--- src/rtl/cpu_pkg.sv ---
`default_nettype none
// ============================================================================
// Module      : cpu_pkg
// Description : Shared constants, writeback select / load-align encodings and
//               small helpers for the MIPS core writeback stage.
// Revision    : 1.0 - initial release
// ============================================================================
package cpu_pkg;

    localparam int DEF_DW  = 32;
    localparam int DEF_RAW = 5;

    // Load alignment operations carried down the pipe from decode.
    typedef enum logic [2:0] {
        ALIGN_LW   = 3'b000,
        ALIGN_LB   = 3'b001,
        ALIGN_LBU  = 3'b010,
        ALIGN_LH   = 3'b011,
        ALIGN_LHU  = 3'b100,
        ALIGN_LWL  = 3'b101,
        ALIGN_LWR  = 3'b110,
        ALIGN_RSVD = 3'b111
    } align_op_e;

    // Source of the register-file write data.
    typedef enum logic [1:0] {
        WBSEL_RESULT = 2'b00,
        WBSEL_LOAD   = 2'b01,
        WBSEL_HI     = 2'b10,
        WBSEL_LO     = 2'b11
    } wbsel_e;

    localparam logic [3:0] MASK_ALL  = 4'b1111;
    localparam logic [3:0] MASK_NONE = 4'b0000;

    // Physical byte lane in the memory word holding the addressed byte.
    // Big-endian reverses the lane order within the word.
    function automatic logic [1:0] byte_lane(input logic [1:0] offset,
                                             input logic       big_endian);
        return offset ^ {2{big_endian}};
    endfunction

endpackage
`default_nettype wire

--- src/rtl/cpu_wb_pipe_if.sv ---
`default_nettype none
// ============================================================================
// Module      : cpu_wb_pipe_if
// Description : MEM -> WB handshake and register-file write bundle. The
//               master side is the MEM stage / hazard unit, the slave side is
//               the writeback stage.
// Revision    : 1.0 - initial release
// ============================================================================
interface cpu_wb_pipe_if
    import cpu_pkg::*;
#(
    parameter int RAW = DEF_RAW,
    parameter int DW  = DEF_DW
) ();

    // Control from the hazard unit / core.
    logic           big_endian;
    logic           stall;
    logic           flush;
    logic           irqn;

    // MEM stage instruction.
    logic           m_valid;
    logic [RAW-1:0] m_rd;
    logic           m_rd_we;
    logic [1:0]     m_wbdata_sel;
    logic [2:0]     m_align_op;
    logic [1:0]     m_dmem_offset;
    logic [DW-1:0]  m_result;
    logic [DW-1:0]  m_rdata;
    logic [1:0]     m_hilo_we;
    logic [DW-1:0]  m_mul_hi;
    logic [DW-1:0]  m_mul_lo;

    // Register-file write port and architectural state.
    logic           rf_we;
    logic [RAW-1:0] rf_waddr;
    logic [DW-1:0]  rf_wdata;
    logic [3:0]     rf_wmask;
    logic [DW-1:0]  hi_q;
    logic [DW-1:0]  lo_q;

    // Forwarding toward EX.
    logic           fwd_valid;
    logic [RAW-1:0] fwd_rd;
    logic [DW-1:0]  fwd_data;

    logic           wb_valid;

    modport master (
        output big_endian, stall, flush, irqn,
        output m_valid, m_rd, m_rd_we, m_wbdata_sel, m_align_op, m_dmem_offset,
        output m_result, m_rdata, m_hilo_we, m_mul_hi, m_mul_lo,
        input  rf_we, rf_waddr, rf_wdata, rf_wmask, hi_q, lo_q,
        input  fwd_valid, fwd_rd, fwd_data, wb_valid
    );

    modport slave (
        input  big_endian, stall, flush, irqn,
        input  m_valid, m_rd, m_rd_we, m_wbdata_sel, m_align_op, m_dmem_offset,
        input  m_result, m_rdata, m_hilo_we, m_mul_hi, m_mul_lo,
        output rf_we, rf_waddr, rf_wdata, rf_wmask, hi_q, lo_q,
        output fwd_valid, fwd_rd, fwd_data, wb_valid
    );

endinterface
`default_nettype wire

--- src/rtl/cpu_wb_align.sv ---
`default_nettype none
// ============================================================================
// Module      : cpu_wb_align
// Description : Combinational load-data alignment. Extracts / extends the
//               addressed byte or halfword and produces LWL/LWR partial-word
//               data with the matching byte-lane write mask.
// Revision    : 1.0 - initial release
// ============================================================================
module cpu_wb_align
    import cpu_pkg::*;
#(
    parameter int DW = DEF_DW
) (
    input  logic [1:0]    offset_i,
    input  logic          big_endian_i,
    input  logic [2:0]    align_op_i,
    input  logic [DW-1:0] load_data_i,
    output logic [DW-1:0] dout_o,
    output logic [3:0]    write_mask_o
);

    logic [1:0]  lane;
    logic [7:0]  byte_v;
    logic [15:0] half_v;
    align_op_e   op;

    assign lane   = byte_lane(offset_i, big_endian_i);
    assign byte_v = load_data_i[{lane, 3'b000} +: 8];
    // Halfword loads are assumed aligned; only the upper lane bit matters.
    assign half_v = load_data_i[{lane[1], 4'b0000} +: 16];
    assign op     = align_op_e'(align_op_i);

    // Select aligned data and lane mask. LWL fills the register from the top
    // down to the addressed lane, LWR from the bottom up; the register file
    // merges the untouched lanes using the mask.
    always_comb begin
        dout_o       = load_data_i;
        write_mask_o = MASK_ALL;
        case (op)
            ALIGN_LB:  dout_o = {{(DW-8){byte_v[7]}}, byte_v};
            ALIGN_LBU: dout_o = {{(DW-8){1'b0}}, byte_v};
            ALIGN_LH:  dout_o = {{(DW-16){half_v[15]}}, half_v};
            ALIGN_LHU: dout_o = {{(DW-16){1'b0}}, half_v};
            ALIGN_LWL: begin
                dout_o       = load_data_i << {~lane, 3'b000};
                write_mask_o = MASK_ALL << ~lane;
            end
            ALIGN_LWR: begin
                dout_o       = load_data_i >> {lane, 3'b000};
                write_mask_o = MASK_ALL >> lane;
            end
            default: begin
                dout_o       = load_data_i;
                write_mask_o = MASK_ALL;
            end
        endcase
    end

endmodule
`default_nettype wire

--- src/rtl/cpu_wb_pipe.sv ---
`default_nettype none
// ============================================================================
// Module      : cpu_wb_pipe
// Description : Registered writeback stage: MEM/WB pipeline register with
//               stall/flush/kill, architectural HI/LO, load alignment, the
//               register-file write port and a forwarding port toward EX.
// Revision    : 1.0 - initial release
// ============================================================================
module cpu_wb_pipe
    import cpu_pkg::*;
#(
    parameter int RAW     = DEF_RAW,
    parameter int DW      = DEF_DW,
    parameter bit HILO_EN = 1'b1,
    parameter bit FWD_EN  = 1'b1
) (
    input  logic         clk,
    input  logic         rst_n,
    cpu_wb_pipe_if.slave bus
);

    // The alignment datapath is built around 4 byte lanes of a 32-bit word.
    if (DW != 32) begin : g_dw_check
        $error("cpu_wb_pipe: DW must be 32");
    end

    // MEM/WB pipeline register.
    logic           wb_valid_q;
    logic [RAW-1:0] wb_rd_q;
    logic           wb_rd_we_q;
    logic [1:0]     wb_sel_q;
    logic [2:0]     wb_align_op_q;
    logic [1:0]     wb_offset_q;
    logic [DW-1:0]  wb_result_q;
    logic [DW-1:0]  wb_rdata_q;
    logic [1:0]     wb_hilo_we_q;
    logic [DW-1:0]  wb_mul_hi_q;
    logic [DW-1:0]  wb_mul_lo_q;

    logic           wb_valid_d;
    logic           capture;

    logic [DW-1:0]  hi_val;
    logic [DW-1:0]  lo_val;
    logic [DW-1:0]  load_data;
    logic [3:0]     load_mask;
    logic [DW-1:0]  wdata;
    logic [3:0]     wmask;
    logic           we;

    // Flush beats stall; an interrupt only kills an instruction being captured.
    assign capture    = !bus.flush && !bus.stall;
    assign wb_valid_d = bus.flush ? 1'b0
                      : bus.stall ? wb_valid_q
                      : (bus.m_valid & bus.irqn);

    // Pipeline register: valid always follows the priority rules, payload
    // only loads on a normal capture and otherwise holds.
    always_ff @(posedge clk or negedge rst_n) begin
        if (!rst_n) begin
            wb_valid_q    <= 1'b0;
            wb_rd_q       <= '0;
            wb_rd_we_q    <= 1'b0;
            wb_sel_q      <= '0;
            wb_align_op_q <= '0;
            wb_offset_q   <= '0;
            wb_result_q   <= '0;
            wb_rdata_q    <= '0;
            wb_hilo_we_q  <= '0;
            wb_mul_hi_q   <= '0;
            wb_mul_lo_q   <= '0;
        end else begin
            wb_valid_q <= wb_valid_d;
            if (capture) begin
                wb_rd_q       <= bus.m_rd;
                wb_rd_we_q    <= bus.m_rd_we;
                wb_sel_q      <= bus.m_wbdata_sel;
                wb_align_op_q <= bus.m_align_op;
                wb_offset_q   <= bus.m_dmem_offset;
                wb_result_q   <= bus.m_result;
                wb_rdata_q    <= bus.m_rdata;
                wb_hilo_we_q  <= bus.m_hilo_we;
                wb_mul_hi_q   <= bus.m_mul_hi;
                wb_mul_lo_q   <= bus.m_mul_lo;
            end
        end
    end

    if (HILO_EN) begin : g_hilo
        logic [DW-1:0] hi_q;
        logic [DW-1:0] hi_d;
        logic [DW-1:0] lo_q;
        logic [DW-1:0] lo_d;

        // HI/LO retire on the edge the WB instruction leaves the stage, so a
        // stalled instruction commits exactly once.
        always_comb begin
            hi_d = hi_q;
            lo_d = lo_q;
            if (wb_valid_q && !bus.stall) begin
                if (wb_hilo_we_q[1]) hi_d = wb_mul_hi_q;
                if (wb_hilo_we_q[0]) lo_d = wb_mul_lo_q;
            end
        end

        // Architectural HI/LO state.
        always_ff @(posedge clk or negedge rst_n) begin
            if (!rst_n) begin
                hi_q <= '0;
                lo_q <= '0;
            end else begin
                hi_q <= hi_d;
                lo_q <= lo_d;
            end
        end

        assign hi_val = hi_q;
        assign lo_val = lo_q;
    end else begin : g_no_hilo
        assign hi_val = '0;
        assign lo_val = '0;
    end

    cpu_wb_align #(
        .DW (DW)
    ) u_align (
        .offset_i     (wb_offset_q),
        .big_endian_i (bus.big_endian),
        .align_op_i   (wb_align_op_q),
        .load_data_i  (wb_rdata_q),
        .dout_o       (load_data),
        .write_mask_o (load_mask)
    );

    // Writeback data select; HI/LO already reflect every older instruction.
    always_comb begin
        wdata = wb_result_q;
        wmask = MASK_ALL;
        case (wbsel_e'(wb_sel_q))
            WBSEL_RESULT: wdata = wb_result_q;
            WBSEL_LOAD: begin
                wdata = load_data;
                wmask = load_mask;
            end
            WBSEL_HI:     wdata = hi_val;
            WBSEL_LO:     wdata = lo_val;
            default:      wdata = wb_result_q;
        endcase
    end

    // r0 is hardwired; a held instruction keeps strobing while stalled.
    assign we = wb_valid_q & wb_rd_we_q & (wb_rd_q != '0);

    assign bus.rf_we    = we;
    assign bus.rf_waddr = wb_rd_q;
    assign bus.rf_wdata = wdata;
    assign bus.rf_wmask = wb_valid_q ? wmask : MASK_NONE;
    assign bus.hi_q     = hi_val;
    assign bus.lo_q     = lo_val;
    assign bus.wb_valid = wb_valid_q;

    if (FWD_EN) begin : g_fwd
        assign bus.fwd_valid = we;
        assign bus.fwd_rd    = wb_rd_q;
        assign bus.fwd_data  = wdata;
    end else begin : g_no_fwd
        assign bus.fwd_valid = 1'b0;
        assign bus.fwd_rd    = '0;
        assign bus.fwd_data  = '0;
    end

endmodule
`default_nettype wire
--- src/flat_wrapper.sv ---
// flat-port wrapper written by rule: the top's interface ports become plain ports
module cpu_wb_pipe_flat import cpu_pkg::*;
#(
    parameter int RAW     = DEF_RAW,
    parameter int DW      = DEF_DW,
    parameter bit HILO_EN = 1'b1,
    parameter bit FWD_EN  = 1'b1
)
  (clk, rst_n, bus_big_endian, bus_stall, bus_flush, bus_irqn, bus_m_valid, bus_m_rd, bus_m_rd_we, bus_m_wbdata_sel, bus_m_align_op, bus_m_dmem_offset, bus_m_result, bus_m_rdata, bus_m_hilo_we, bus_m_mul_hi, bus_m_mul_lo, bus_rf_we, bus_rf_waddr, bus_rf_wdata, bus_rf_wmask, bus_hi_q, bus_lo_q, bus_fwd_valid, bus_fwd_rd, bus_fwd_data, bus_wb_valid);
  cpu_wb_pipe_if #(.RAW(RAW), .DW(DW)) bus_i ();
  input  logic clk;
  input  logic rst_n;
  input wire logic [$bits(bus_i.big_endian)-1:0] bus_big_endian;
  input wire logic [$bits(bus_i.stall)-1:0] bus_stall;
  input wire logic [$bits(bus_i.flush)-1:0] bus_flush;
  input wire logic [$bits(bus_i.irqn)-1:0] bus_irqn;
  input wire logic [$bits(bus_i.m_valid)-1:0] bus_m_valid;
  input wire logic [$bits(bus_i.m_rd)-1:0] bus_m_rd;
  input wire logic [$bits(bus_i.m_rd_we)-1:0] bus_m_rd_we;
  input wire logic [$bits(bus_i.m_wbdata_sel)-1:0] bus_m_wbdata_sel;
  input wire logic [$bits(bus_i.m_align_op)-1:0] bus_m_align_op;
  input wire logic [$bits(bus_i.m_dmem_offset)-1:0] bus_m_dmem_offset;
  input wire logic [$bits(bus_i.m_result)-1:0] bus_m_result;
  input wire logic [$bits(bus_i.m_rdata)-1:0] bus_m_rdata;
  input wire logic [$bits(bus_i.m_hilo_we)-1:0] bus_m_hilo_we;
  input wire logic [$bits(bus_i.m_mul_hi)-1:0] bus_m_mul_hi;
  input wire logic [$bits(bus_i.m_mul_lo)-1:0] bus_m_mul_lo;
  output wire logic [$bits(bus_i.rf_we)-1:0] bus_rf_we;
  output wire logic [$bits(bus_i.rf_waddr)-1:0] bus_rf_waddr;
  output wire logic [$bits(bus_i.rf_wdata)-1:0] bus_rf_wdata;
  output wire logic [$bits(bus_i.rf_wmask)-1:0] bus_rf_wmask;
  output wire logic [$bits(bus_i.hi_q)-1:0] bus_hi_q;
  output wire logic [$bits(bus_i.lo_q)-1:0] bus_lo_q;
  output wire logic [$bits(bus_i.fwd_valid)-1:0] bus_fwd_valid;
  output wire logic [$bits(bus_i.fwd_rd)-1:0] bus_fwd_rd;
  output wire logic [$bits(bus_i.fwd_data)-1:0] bus_fwd_data;
  output wire logic [$bits(bus_i.wb_valid)-1:0] bus_wb_valid;
  assign bus_i.big_endian = bus_big_endian;
  assign bus_i.stall = bus_stall;
  assign bus_i.flush = bus_flush;
  assign bus_i.irqn = bus_irqn;
  assign bus_i.m_valid = bus_m_valid;
  assign bus_i.m_rd = bus_m_rd;
  assign bus_i.m_rd_we = bus_m_rd_we;
  assign bus_i.m_wbdata_sel = bus_m_wbdata_sel;
  assign bus_i.m_align_op = bus_m_align_op;
  assign bus_i.m_dmem_offset = bus_m_dmem_offset;
  assign bus_i.m_result = bus_m_result;
  assign bus_i.m_rdata = bus_m_rdata;
  assign bus_i.m_hilo_we = bus_m_hilo_we;
  assign bus_i.m_mul_hi = bus_m_mul_hi;
  assign bus_i.m_mul_lo = bus_m_mul_lo;
  assign bus_rf_we = bus_i.rf_we;
  assign bus_rf_waddr = bus_i.rf_waddr;
  assign bus_rf_wdata = bus_i.rf_wdata;
  assign bus_rf_wmask = bus_i.rf_wmask;
  assign bus_hi_q = bus_i.hi_q;
  assign bus_lo_q = bus_i.lo_q;
  assign bus_fwd_valid = bus_i.fwd_valid;
  assign bus_fwd_rd = bus_i.fwd_rd;
  assign bus_fwd_data = bus_i.fwd_data;
  assign bus_wb_valid = bus_i.wb_valid;
  cpu_wb_pipe #(.RAW(RAW), .DW(DW), .HILO_EN(HILO_EN), .FWD_EN(FWD_EN)) u_core (.clk(clk), .rst_n(rst_n), .bus(bus_i));
endmodule
--- config.mk ---
export PLATFORM = ihp-sg13g2
export DESIGN_NAME = cpu_wb_pipe_flat
export DESIGN_NICKNAME = d
export VERILOG_FILES = /design/src/rtl/cpu_pkg.sv /design/src/rtl/cpu_wb_pipe_if.sv /design/src/rtl/cpu_wb_align.sv /design/src/rtl/cpu_wb_pipe.sv /design/src/flat_wrapper.sv
export SDC_FILE = /design/constraint.sdc
export NUM_CORES = 1
export LEC_CHECK = 0
export ABC_AREA = 1
export BUFFER_PORTS_ARGS = -buffer_cell sg13g2_buf_4
export CORE_MARGIN = 35
export CORE_UTILIZATION = 58
export DETAILED_ROUTE_END_ITERATION = 7
export HOLD_SLACK_MARGIN = 0.06
export PLACE_DENSITY = 0.92
export SKIP_CTS_REPAIR_TIMING = 1
export SLEW_MARGIN = 10
export SYNTH_ARGS = -nofsm -noshare
export SYNTH_HDL_FRONTEND = slang
export SYNTH_SLANG_ARGS = --single-unit
--- constraint.sdc ---
create_clock -name clk -period 2.3 [get_ports clk]
set_input_delay 0 -clock clk [delete_from_list [all_inputs] [get_ports clk]]
set_output_delay 0 -clock clk [all_outputs]
set_load 0.01 [all_outputs]
--- ihp-sg13g2_excerpts/config.mk ---
# Some lines of ihp-sg13g2/config.mk
# A value set with ?= is a default, which the design's own settings replace.
export DONT_USE_CELLS += \
sg13g2_lgcp_1 \
sg13g2_sighold \
sg13g2_slgcp_1 \
sg13g2_dfrbp_2
export IO_PLACER_V ?= Metal2
export IO_PLACER_H ?= Metal3
export CORE_MARGIN ?= 17.5
export PLACE_DENSITY ?= 0.65
export MIN_ROUTING_LAYER    ?= Metal2
export MAX_ROUTING_LAYER    ?= Metal5
--- ihp-sg13g2_excerpts/tech.lef ---
# Some lines of ihp-sg13g2/lef/sg13g2_tech.lef
LAYER Metal2
  TYPE ROUTING ;
  DIRECTION VERTICAL ;
  PITCH 0.48 ;
  WIDTH 0.20 ;
END Metal2
LAYER Metal3
  TYPE ROUTING ;
  DIRECTION HORIZONTAL ;
  PITCH 0.42 ;
  WIDTH 0.20 ;
END Metal3
LAYER Metal4
  TYPE ROUTING ;
  DIRECTION VERTICAL ;
  PITCH 0.48 ;
  WIDTH 0.20 ;
END Metal4
LAYER Metal5
  TYPE ROUTING ;
  DIRECTION HORIZONTAL ;
  PITCH 0.42 ;
  WIDTH 0.20 ;
END Metal5
# Some lines of ihp-sg13g2/lef/sg13g2_stdcell.lef
SITE CoreSite
  CLASS CORE ;
  SIZE 0.48 BY 3.78 ;
END CoreSite
--- ihp-sg13g2_excerpts/setRC.tcl ---
# Some lines of ihp-sg13g2/setRC.tcl
# Resistance in kohm and capacitance in pF, per um of wire. Final timing uses extracted values instead.
set_layer_rc -layer Metal2 -resistance 2.53519E-03 -capacitance 1.69121E-04
set_layer_rc -layer Metal3 -resistance 1.54329E-03 -capacitance 1.82832E-04
set_layer_rc -layer Metal4 -resistance 6.31424E-04 -capacitance 1.66454E-04
set_layer_rc -layer Metal5 -resistance 6.84051E-04 -capacitance 8.57431E-05
set_wire_rc -signal -resistance 2.07259E-03 -capacitance 1.73072E-04
set_wire_rc -clock -resistance 2.48603E-03 -capacitance 1.44812E-04
--- ihp-sg13g2_excerpts/cells.lib ---
/* Parts of the Liberty data used for synthesis and timing (excerpt, values as in the source). It
   holds, for a selection of cell families, the type with the most total area after synthesis of run
   1. Some cells of the worst setup path after layout of run 1 are included. Delay tables are given
   for some arcs of that path, cut to the rows and columns near its slews and loads. Other cells,
   attributes and tables are omitted. */
/* ihp-sg13g2/lib/sg13g2_stdcell_typ_1p20V_25C.lib */
library (sg13g2_stdcell_typ_1p20V_25C) {
  delay_model : table_lookup;
  capacitive_load_unit (1,pf);
  leakage_power_unit : "1pW";
  time_unit : "1ns";
  voltage_unit : "1V";
  nom_temperature : 25;
  nom_voltage : 1.2;
  operating_conditions (sg13g2_stdcell_typ_1p20V_25C) {
    process : 1;
    temperature : 25;
    voltage : 1.2;
  }
  lu_table_template (TIMING_DELAY_7x7ds1) {
    variable_1 : input_net_transition;
    variable_2 : total_output_net_capacitance;
  }
  cell (sg13g2_buf_1) {
    area : 7.2576;
    cell_leakage_power : 110.317;
    pin (X) {
      direction : "output";
      function : "A";
    }
    pin (A) {
      direction : "input";
      capacitance : 0.00226339;
    }
  }
  cell (sg13g2_buf_4) {
    area : 14.5152;
    pin (X) {
      direction : "output";
      function : "A";
      timing () {
        related_pin : "A";
        timing_sense : positive_unate;
        timing_type : combinational;
        cell_rise (TIMING_DELAY_7x7ds1) {
          index_1 ("0.0966, 0.174");
          index_2 ("0.001, 0.0936");
          values ( \
            "0.112562, 0.189354", \
            "0.142069, 0.221334" \
          );
        }
      }
    }
    pin (A) {
      direction : "input";
      capacitance : 0.00370215;
    }
  }
  cell (sg13g2_dfrbpq_1) {
    area : 48.9888;
    cell_leakage_power : 510.516;
    pin (Q) {
      direction : "output";
      function : "IQ";
      timing () {
        related_pin : "CLK";
        timing_sense : non_unate;
        timing_type : rising_edge;
        cell_fall (TIMING_DELAY_7x7ds1) {
          index_1 ("0.0186, 0.0966");
          index_2 ("0.001, 0.0234, 0.039");
          values ( \
            "0.154285, 0.209118, 0.243731", \
            "0.191894, 0.246853, 0.281603" \
          );
        }
      }
    }
    pin (CLK) {
      direction : "input";
      capacitance : 0.00276968;
    }
    pin (D) {
      direction : "input";
      capacitance : 0.00141962;
    }
    pin (RESET_B) {
      direction : "input";
      capacitance : 0.00508666;
    }
    ff (IQ,IQN) {
      clear : "RESET_B'";
      clocked_on : "CLK";
      next_state : "D";
    }
  }
  cell (sg13g2_inv_1) {
    area : 5.4432;
    pin (Y) {
      direction : "output";
      function : "!(A)";
      timing () {
        related_pin : "A";
        timing_sense : negative_unate;
        timing_type : combinational;
        cell_fall (TIMING_DELAY_7x7ds1) {
          index_1 ("0.0966, 0.174");
          index_2 ("0.001, 0.0234");
          values ( \
            "0.0396842, 0.11785", \
            "0.0504068, 0.151895" \
          );
        }
      }
    }
    pin (A) {
      direction : "input";
      capacitance : 0.00286745;
    }
  }
  cell (sg13g2_mux2_1) {
    area : 18.144;
    cell_leakage_power : 246.339;
    pin (X) {
      direction : "output";
      function : "(!S*A0)+(S*A1)";
    }
    pin (A0) {
      direction : "input";
      capacitance : 0.00278055;
    }
    pin (A1) {
      direction : "input";
      capacitance : 0.00288461;
    }
    pin (S) {
      direction : "input";
      capacitance : 0.00505031;
    }
  }
  cell (sg13g2_nand2_1) {
    area : 7.2576;
    cell_leakage_power : 81.2456;
    pin (Y) {
      direction : "output";
      function : "!(A*B)";
      timing () {
        related_pin : "B";
        timing_sense : negative_unate;
        timing_type : combinational;
        cell_fall (TIMING_DELAY_7x7ds1) {
          index_1 ("0.0186, 0.0966");
          index_2 ("0.001, 0.0234");
          values ( \
            "0.0350609, 0.128175", \
            "0.0596944, 0.16506" \
          );
        }
      }
    }
    pin (A) {
      direction : "input";
      capacitance : 0.00288593;
    }
    pin (B) {
      direction : "input";
      capacitance : 0.00297812;
    }
  }
  cell (sg13g2_nor2_1) {
    area : 7.2576;
    pin (Y) {
      direction : "output";
      function : "!(A+B)";
      timing () {
        related_pin : "A";
        timing_sense : negative_unate;
        timing_type : combinational;
        cell_rise (TIMING_DELAY_7x7ds1) {
          index_1 ("0.0186, 0.0966, 0.174, 0.3294");
          index_2 ("0.001, 0.0234, 0.039, 0.0648");
          values ( \
            "0.0419479, 0.172917, 0.262696, 0.410879", \
            "0.0656106, 0.20404, 0.294121, 0.442904", \
            "0.078468, 0.231196, 0.322426, 0.471306", \
            "0.0942048, 0.278964, 0.376611, 0.528871" \
          );
        }
      }
    }
    pin (A) {
      direction : "input";
      capacitance : 0.00304068;
    }
    pin (B) {
      direction : "input";
      capacitance : 0.00291906;
    }
  }
  cell (sg13g2_o21ai_1) {
    area : 9.072;
    cell_leakage_power : 126.64;
    pin (Y) {
      direction : "output";
      function : "!((A1+A2)*B1)";
    }
    pin (A1) {
      direction : "input";
      capacitance : 0.00337155;
    }
    pin (A2) {
      direction : "input";
      capacitance : 0.0033406;
    }
    pin (B1) {
      direction : "input";
      capacitance : 0.00320963;
    }
  }
}
* Cells and area after synthesis of run 1, for the excerpt's cell types *
cells by type
  cell type                      number  area (µm²)
  dfrbpq_1                       208     10189.7
  nand2_1                        305     2213.6
  o21ai_1                        167     1515.0
  mux2_1                         66      1197.5
  buf_1                          94      682.2
  inv_1                          101     549.8
  nor2_1                         55      399.2
  buf_4                          5       72.6
  types not in the excerpt (15)  225     2427.5
  all cells                      1226    19247.0

* Slew, load and delay along the final worst setup path of run 1 *
Extracted parasitics: loads include the wires, and delays are computed at the effective capacitance, not at the whole load.

launch
  path type = reg-to-output
  clock arrival at the launching flip-flop = 0.2986 ns

arcs
  cell type  pins    transitions  wire delay to the input (ns)  input slew (ns)  load (pF)  arc delay (ns)
  dfrbpq_1   CLK->Q  rise->fall   0.0000                        0.0268           0.0313     0.2302
  inv_1      A->Y    fall->rise   0.0006                        0.1013           0.0131     0.0882
  nand3_1    A->Y    rise->fall   0.0002                        0.0738           0.0292     0.2406
  nor2_1     A->Y    fall->rise   0.0005                        0.2558           0.0406     0.3598
  buf_1      A->X    rise->rise   0.0006                        0.3524           0.0215     0.2000
  inv_1      A->Y    rise->fall   0.0003                        0.0989           0.0127     0.0809
  nand2_1    A->Y    fall->rise   0.0002                        0.0599           0.0038     0.0431
  nand2_1    B->Y    rise->fall   0.0000                        0.0404           0.0045     0.0572
  nor2_1     A->Y    fall->rise   0.0000                        0.0482           0.0036     0.0667
  nor2_1     B->Y    rise->fall   0.0000                        0.0568           0.0100     0.0578
  nand2_1    A->Y    fall->rise   0.0002                        0.0555           0.0052     0.0468
  nand2_1    A->Y    rise->fall   0.0000                        0.0424           0.0093     0.0739
  nand2_1    A->Y    fall->rise   0.0001                        0.0685           0.0226     0.1110
  buf_4      A->X    rise->rise   0.0006                        0.1143           0.0169     0.1326

at the end point
  data arrival time = 2.0910 ns
  data required time = 2.3000 ns
  setup slack = 0.2090 ns

==> results of run 1 <==
==> report_power, final <==
group          total (mW)  internal, mW  switching [mW]
Clock                3.04          1.92            1.12
Sequential           6.08          5.70           0.385
Combinational        2.93          1.37            1.56
Total                12.1          8.99            3.06
==> worst paths after layout <==
check,endpoint,slack (ns),start
max,bus_rf_wdata[12],0.21,u_core.wb_align_op_q[0]
min,u_core.bus.fwd_rd[3],0.13,bus_stall
max reg2reg,u_core.bus.lo_q[6],0.62,u_core.bus.wb_valid
min reg2reg,u_core.bus.lo_q[18],0.31,u_core.wb_mul_lo_q[18]
max in group asynchronous,u_core.bus.hi_q[5],1.14,rst_n
min in group asynchronous,u_core.bus.lo_q[0],0.46,rst_n
==> sequential cells by signal, summed over array words and instances (netlist names) <==
signal and cells:
u_core.bus.hi_q 32, u_core.bus.lo_q 32, u_core.wb_mul_hi_q 32, u_core.wb_mul_lo_q 32
u_core.wb_rdata_q 32, u_core.wb_result_q 32, u_core.bus.fwd_rd 5, u_core.wb_align_op_q 3
u_core.wb_hilo_we_q 2, u_core.wb_offset_q 2, u_core.wb_sel_q 2, u_core.bus.wb_valid 1
u_core.wb_rd_we_q 1
==> worst max-delay path: stages (launching register included) <==
cell,delay [ns]
dfrbpq_1,0.23
inv_1,0.09
nand3_1,0.24
nor2_1,0.36
buf_1,0.20
inv_1,0.08
nand2_1,0.04
nand2_1,0.06
nor2_1,0.07
nor2_1,0.06
nand2_1,0.05
nand2_1,0.07
nand2_1,0.11
buf_4,0.13
==> area by class of cell <==
type / instances / area (um^2) / share of cell area
Multi-Input combinational cell: 802 / 7460 / 0.273
Antenna cell: 1 / 5.44 / 0.000199
Inverter: 102 / 557 / 0.0203
Sequential cell: 208 / 10200 / 0.372
Clock buffer: 33 / 1390 / 0.0507
Timing Repair Buffer: 586 / 7770 / 0.284
==> cell usage after synthesis <==
cell,number,area [um^2]
a21oi_1,24,218
a21oi_2,1,14.5
a221oi_1,31,450
a22oi_1,5,54.2
buf_1,94,682
buf_16,2,90.7
buf_2,8,72.6
buf_4,5,72.6
buf_8,5,118
dfrbpq_1,208,10200
inv_1,101,550
inv_2,1,7.26
mux2_1,66,1200
nand2_1,305,2210
nand2_2,19,207
nand3_1,87,789
nor2_1,55,399
nor2_2,2,21.8
nor2b_1,32,290
nor3_1,4,36.3
o21ai_1,167,1520
xnor2_1,2,29.0
xor2_1,2,29.0
==> cell families (layout without fill, tap and decap cells) <==
family                    count (synthesis)  after routing  synth area share
xor gates and xnor gates                  4              4           0.00302
muxes                                    66             66            0.0622
other                                     0              1                 0
AOI/OAI and AO/OA                       228            228             0.117
buffers and inverters                   216            721            0.0828
and+or+nand+nor                         504            504             0.206
DFF                                     208            208             0.529
==> per-stage QoR <==
| stage | util | instances |
|---|---|---|
| detailed placement | 0.730 | 1552 |
| global route | 0.847 | 1732 |
| finish | 0.847 | 1732 |
| floorplan | - | 1226 |
| global placement | 0.730 | 1552 |
| CTS | 0.773 | 1585 |
==> metal layers <==
layer / GRT usage / part of all wire / up-vias
Metal4: 0.00860 / 0.14 / 40
Metal1: - / - / 5185
Metal5: 0 / 0.0034 / -
Metal2: 0.299 / 0.48 / 5838
Metal3: 0.170 / 0.38 / 1188
==> layout by cell type (no fill, tap or decap), drive strengths merged <==
cell type / instances
buf: 473
nand2: 324
dfrbpq: 208
o21ai: 167
dlygate4sd3: 146
inv: 102
nand3: 87
mux2: 66
nor2: 57
nor2b: 32
a221oi: 31
a21oi: 25
a22oi: 5
nor3: 4
xor2: 2
xnor2: 2
antennanp: 1
==> flow_summary.yaml, run 1 <==
floorplanning:
  dieArea_um2: 63600
  die_y_um: 252
  io_pins: 295
  die_w_um: 252
  rows: 47
  start_util: 0.596
  core_area_um2: 32300
  nWellTaps: 0
worst_setup_path:
  crit_path_start_kind: "register"
  cp-end-kind: "output port"
  reg2regPathDepth: 6
  cp.required_ns: 2.30
  cp_max_fo: 7
  path_class: "register to output port"
  cp.arrival_ns: 2.09
pwr:
  power_density_nw_per_um2: 440
  power_mw: 12.1
  leakagePower_nw: 630
  ir_drop_mv: 11.6
job:
  cap_violations: 0
drt:
  post_drt_wl_per_cell_um: 41.4
  drtAntennaViolNets: 0
  wl_metal3_um: 27100
  drt-initial-drc-count: 1324
  drtPass1Iterations: 5
  dr_wl_metal4_um: 9920
  vias: 12251
  drc_errors: 0
  via_per_inst: 7.07
  drt-metal2-wl_um: 34400
  routed_wl_um: 71700
timing:
  finalSetupViolCount: 0
  drv_fanout: 0
  finalSetupTns_ns: 0
  fin_crit_ns: 2.09
  worst_slew_pin_slew_ns: 0.478
  timing.fmax_mhz: 478
  rsz0062_at_grt: "no"
  fin_ws_ns: 0.209
  fin_skew_ns: 0.00539
  maxSlewViolCount: 0
  final_hold_viol_count: 0
  period_share: 0.909
  slew_headroom: 0.809
  hold_slack_ns: 0.128
layout:
  fin_nets: 1881
  drive_above_1_share: 0.207
  syn2layout_area_growth_pct: 42.3
  finish.instance_area_um2: 27400
  n_fill_cell: 919
synthesis:
  synth_area_um2: 19200
  seq_area_frac_synth: 0.529
  netlist_instances: 1226
  yosysWarningCount: 1
  ys_seq_elements: 208
  ys_types: 23
  syn_area_per_cell_um2: 15.7
  synth_fp_nets: 1376
clocking:
  cts_made_buffers: 31
  clk_latency_ns: 0.30
  clk_pin_slew_ns: 0.03
  clock_sinks: 208
  tritoncts: "built"
  cts.htree.levels: 2
  clockRootBuffer: "buf_8"
  clk_path_buf_depth: 3
global_routing:
  grt_pass1_vias: 10158
  overflow: 0
  antenna_found_initial: 1
  grt_usage: 0.116
  grt_max_degree: 9
  grt_pass1_wl_um: 84100
place:
  numPortBuffers: 294
  dpl-instance-area_um2: 23600
  post-place-ws_ns: 0.641
  dp_hpwl_um: 47100
  routabilityCongestion: 0.598
outcome:
  status: "finished clean"
worst_hold_path:
  worstHoldPathCells: 3
  hold_path_class: "primary input to register"
Power figures use the tool's default switching activity.
==> run 2, diff against run 1 <==
- ABC_AREA: 1 -> unset
- CORE_UTILIZATION: 58 -> 54
- PLACE_DENSITY: 0.92 -> 0.87
- clock period: 2.3 -> 2.1 ns (I/O delays scaled with it)
==> run 2 against run 1 <==
Compared with the run above:
- via count is 24% lower
- largest power group unchanged
- highest routed layer unchanged
- count of clock-buffer cells in the layout unchanged
- combinational power grew 17%
- setup slack lost 0.15 ns
- core utilization fell by 4.9 points
==> flow_summary.yaml, run 2 <==
worst_setup_path:
  cp-end-kind: "output port"
  cp.required_ns: 2.10
  path_class: "register to output port"
  cp_max_fo: 8
  cp.arrival_ns: 2.04
  crit_path_start_kind: "register"
place:
  numPortBuffers: 294
  routabilityCongestion: 0.626
  dp_hpwl_um: 43500
clocking:
  cts.htree.levels: 2
  tritoncts: "built"
  clk_path_buf_depth: 3
  clk_pin_slew_ns: 0.03
  cts_made_buffers: 31
  clk_latency_ns: 0.31
  clockRootBuffer: "buf_8"
  clock_sinks: 208
synthesis:
  seq_area_frac_synth: 0.542
  synth_area_um2: 18800
  synth_top_area_frac: 0.542
  syn_area_per_cell_um2: 21.4
  synth_most_common_cell: "mux2_1"
  ys_types: 33
  synth_fp_nets: 1028
  netlist_instances: 878
  yosysWarningCount: 1
  ys_seq_elements: 208
  ys.flop_type: "dfrbpq_1"
  ys_top_cells_by_area: "dfrbpq_1, mux2_1, buf_1"
  synth_common_cells: "mux2_1, dfrbpq_1, buf_1"
  synth_top_area_cell: "dfrbpq_1"
drt:
  post_drt_wl_per_cell_um: 44.1
  drtPass1Iterations: 4
  vias: 9342
  routed_wl_um: 60400
  via_per_inst: 6.82
  drc_errors: 0
  drt-initial-drc-count: 726
  drtAntennaViolNets: 0
timing:
  finalSetupViolCount: 0
  drv_fanout: 0
  slew_headroom: 0.836
  fin_crit_ns: 2.04
  hold_slack_ns: 0.0786
  fin_skew_ns: 0.0105
  maxSlewViolCount: 0
  final_hold_viol_count: 0
  timing.fmax_mhz: 490
  worst_slew_pin_slew_ns: 0.412
  period_share: 0.972
layout:
  syn2layout_area_growth_pct: 43.4
  fin_nets: 1519
  antenna_cells: 0
  mostFrequentLayoutCell: "buf_4"
  n_fill_cell: 1046
  fin_util: 0.798
  drive_above_1_share: 0.262
  final_cell_mix: "buf_4, mux2_1, dfrbpq_1, dlygate4sd3_1, buf_1"
  seq_area_um2: 10200
  multi_input_area_um2: 7650
global_routing:
  grt_pass1_wl_um: 73000
  grt_pass1_vias: 8444
  overflow: 0
  grt_usage: 0.101
  antenna_found_initial: 0
  grt_max_degree: 9
worst_hold_path:
  hold_path_class: "primary input to asynchronous set/reset pin"
floorplanning:
  io_pins: 295
  nWellTaps: 0
  die_y_um: 257
  dieArea_um2: 65800
  start_util: 0.556
  rows: 48
  die_w_um: 257
  core_area_um2: 33800
outcome:
  status: "finished clean"
pwr:
  ir_drop_mv: 6.98
  power_density_nw_per_um2: 504
  leakagePower_nw: 748
job:
  cap_violations: 0
==> run 2: cell count changes after synthesis, sizes merged, moves of 25 or more <==
cell	before	now
nand2	324	34
mux2	66	242
o21ai	167	34
inv	102	14
nand3	87	6
a22oi	5	35
nor2	57	27
and2	0	25
==> run 2: path summary, 6_finish.rpt <==
path,from,end,slack (ns),cells after the start
worst max-delay path,u_core.wb_offset_q[0],bus_fwd_data[19],0.06,9
worst min-delay path,rst_n,u_core.wb_mul_lo_q[30],0.08,2
worst max register to register,u_core.bus.wb_valid,u_core.bus.hi_q[25],0.60,5
worst min register to register,u_core.wb_mul_hi_q[7],u_core.bus.hi_q[7],0.31,1
max in group asynchronous,rst_n,u_core.wb_rdata_q[20],1.41,4
min in group clk,bus_stall,u_core.wb_mul_lo_q[16],0.21,4
==> run 2: cell type report <==
class / count / share of cell area
timing repair buffer: 569 / 0.284
inverter: 14 / 0.00283
sequential: 208 / 0.378
multi-input combinational: 545 / 0.284
clock buffer: 33 / 0.0515
==> run 2: logic make-up (layout without fill, tap and decap cells) <==
kind of cell / count (synthesis) / count (layout) / synth area share
flops: 208 / 208 / 0.542
buf+inv: 125 / 616 / 0.0519
xor+xnor: 4 / 4 / 0.00309
mux: 250 / 250 / 0.250
compound gates: 130 / 130 / 0.0774
simple gates: 161 / 161 / 0.0757
==> run 2: report_power, final <==
| part | switching [mW] | total (mW) | internal, mW |
|---|---|---|---|
| logic | 1.52 | 3.44 | 1.92 |
| registers | 0.514 | 6.85 | 6.34 |
| clock network | 1.19 | 3.29 | 2.10 |
| total | 3.22 | 13.6 | 10.4 |
==> run 2: critical path: stages, from the launching register on <==
cell	delay (ns)
dfrbpq_1	0.26
xnor2_1	0.18
buf_2	0.16
buf_2	0.15
nor3_1	0.08
or2_2	0.21
a22oi_1	0.13
nand4_1	0.17
mux4_1	0.27
buf_4	0.11
==> run 2: metrics by stage <==
stage | cells | cell area [um^2] | setup WS (ns) | power, mW | TNS (ns)
floorplan | 878 | 18800 | 0.683 | 8.20 | 0
global placement | 1172 | 23000 | 0.409 | 9.88 | 0
detailed placement | 1172 | 23000 | 0.313 | 9.95 | 0
CTS | 1205 | 24400 | -0.0271 | 13.2 | -0.0503
global route | 1369 | 27000 | -0.0574 | 14.0 | -0.112
finish | 1369 | 27000 | 0.0595 | 13.6 | 0
==> run 2: per-layer routing <==
metal,global-route usage,vias to the layer above,wire length [um]
Metal1,-,4296,-
Metal2,0.245,4456,31100
Metal3,0.163,566,24800
Metal4,0.00430,24,4290
Metal5,0,-,206
==> run 3, diff against run 2 <==
- HOLD_SLACK_MARGIN: 0.06 -> 0.05
- PLACE_DENSITY: 0.87 -> 0.89
==> run 3 against run 2 <==
Compared with the run above:
- clock power about the same
- critical endpoint is now bus_fwd_data[15]
- clock skew down 0.0039 ns
- hold slack better by 0.064 ns
- highest routed layer unchanged
- flip-flop and latch count unchanged
- count of clock-buffer cells in the layout unchanged
==> flow_summary.yaml, run 3 (synthesis results as in run 2) <==
floorplanning:
  die_w_um: 257
  nWellTaps: 0
  start_util: 0.556
  rows: 48
  dieArea_um2: 65800
  io_pins: 295
  die_y_um: 257
  core_area_um2: 33800
pwr:
  leakagePower_nw: 746
  power_density_nw_per_um2: 507
  power_mw: 13.6
  ir_drop_mv: 5.97
worst_setup_path:
  cp.required_ns: 2.10
  cp.arrival_ns: 2.06
  path_class: "register to output port"
  crit_path_start_kind: "register"
  cp_max_fo: 8
  cp-end-kind: "output port"
drt:
  drc_errors: 0
  drtPass1Iterations: 5
  maxUsedRoutingLayer: "Metal5"
  post_drt_wl_per_cell_um: 45.8
  drtAntennaViolNets: 0
  via_per_inst: 7.00
  dr_wl_metal4_um: 5050
  vias: 9507
  drt-initial-drc-count: 951
  wl_metal3_um: 25300
  drt-metal2-wl_um: 31700
  routed_wl_um: 62200
timing:
  final_hold_viol_count: 0
  maxSlewViolCount: 0
  fin_crit_ns: 2.06
  timing.fmax_mhz: 485
  drv_fanout: 0
  worst_slew_pin_slew_ns: 0.346
  finalSetupTns_ns: 0
  finalSetupViolCount: 0
  fin_ws_ns: 0.0367
  period_share: 0.983
  slew_headroom: 0.862
  fin_skew_ns: 0.00660
global_routing:
  overflow: 0
  grt_usage: 0.102
  grt_max_degree: 9
  antenna_found_initial: 1
  grt_pass1_wl_um: 74100
  grt_pass1_vias: 8515
layout:
  fin_util: 0.796
  fin_nets: 1508
  syn2layout_area_growth_pct: 43.1
  multi_input_area_um2: 7650
  mostFrequentLayoutCell: "buf_4"
  drive_above_1_share: 0.258
  final_cell_mix: "buf_4, mux2_1, dfrbpq_1, dlygate4sd3_1, buf_1"
  seq_area_um2: 10200
  n_fill_cell: 1088
  antenna_cells: 0
clocking:
  clockRootBuffer: "buf_8"
  clock_sinks: 208
  clk_latency_ns: 0.30
  clk_path_buf_depth: 3
  tritoncts: "built"
  clk_pin_slew_ns: 0.03
  cts.htree.levels: 2
  cts_made_buffers: 31
place:
  routabilityCongestion: 0.623
  dp_hpwl_um: 43800
  post-place-ws_ns: 0.302
  numPortBuffers: 294
worst_hold_path:
  hold_path_class: "primary input to register"
job:
  cap_violations: 0
outcome:
  status: "finished clean"
run 3: layer usage:
metal   global-route usage  vias to the layer above
Metal1                   -                     4267
Metal4             0.00710                       20
Metal5                   0                        -
Metal2               0.247                     4615
Metal3               0.164                      605
run 3: power breakdown:
part	switching, mW	internal, mW	total, mW
Combinational	1.56	1.91	3.47
Sequential	0.525	6.34	6.87
Clock	1.20	2.10	3.30
run 3: per-stage QoR:
step	cells	hold slack, ns	area, um^2
after detailed placement	1167	0.148	23000
final	1358	0.142	26900
after CTS	1200	-0.177	24400
after global routing	1358	0.127	26900
after floorplan	878	0.0559	18800
after global placement	1167	0.137	23000
run 3: area by class of cell:
class,instances,area share
clock buffer,33,0.0516
inverter,14,0.00283
sequential,208,0.379
multi-input combinational,545,0.284
timing repair buffer,558,0.282
run 3: worst max-delay path, cell delays in order (launching register included):
cell and delay (ns):
dfrbpq_1 0.28, buf_1 0.21, nand2b_1 0.27, buf_1 0.26, nor2_1 0.19, a221oi_1 0.35
buf_4 0.21
run 3: path summary, 6_finish.rpt:
path,start,endpoint,slack (ns),cells after the start
max,u_core.wb_sel_q[1],bus_fwd_data[15],0.04,6
min,bus_stall,u_core.wb_result_q[31],0.14,5
max reg2reg,u_core.bus.wb_valid,u_core.bus.hi_q[19],0.62,5
min reg2reg,u_core.wb_mul_hi_q[4],u_core.bus.hi_q[4],0.31,1
max in group asynchronous,rst_n,u_core.wb_mul_lo_q[22],0.91,5
min in group asynchronous,rst_n,u_core.wb_mul_lo_q[10],0.40,3
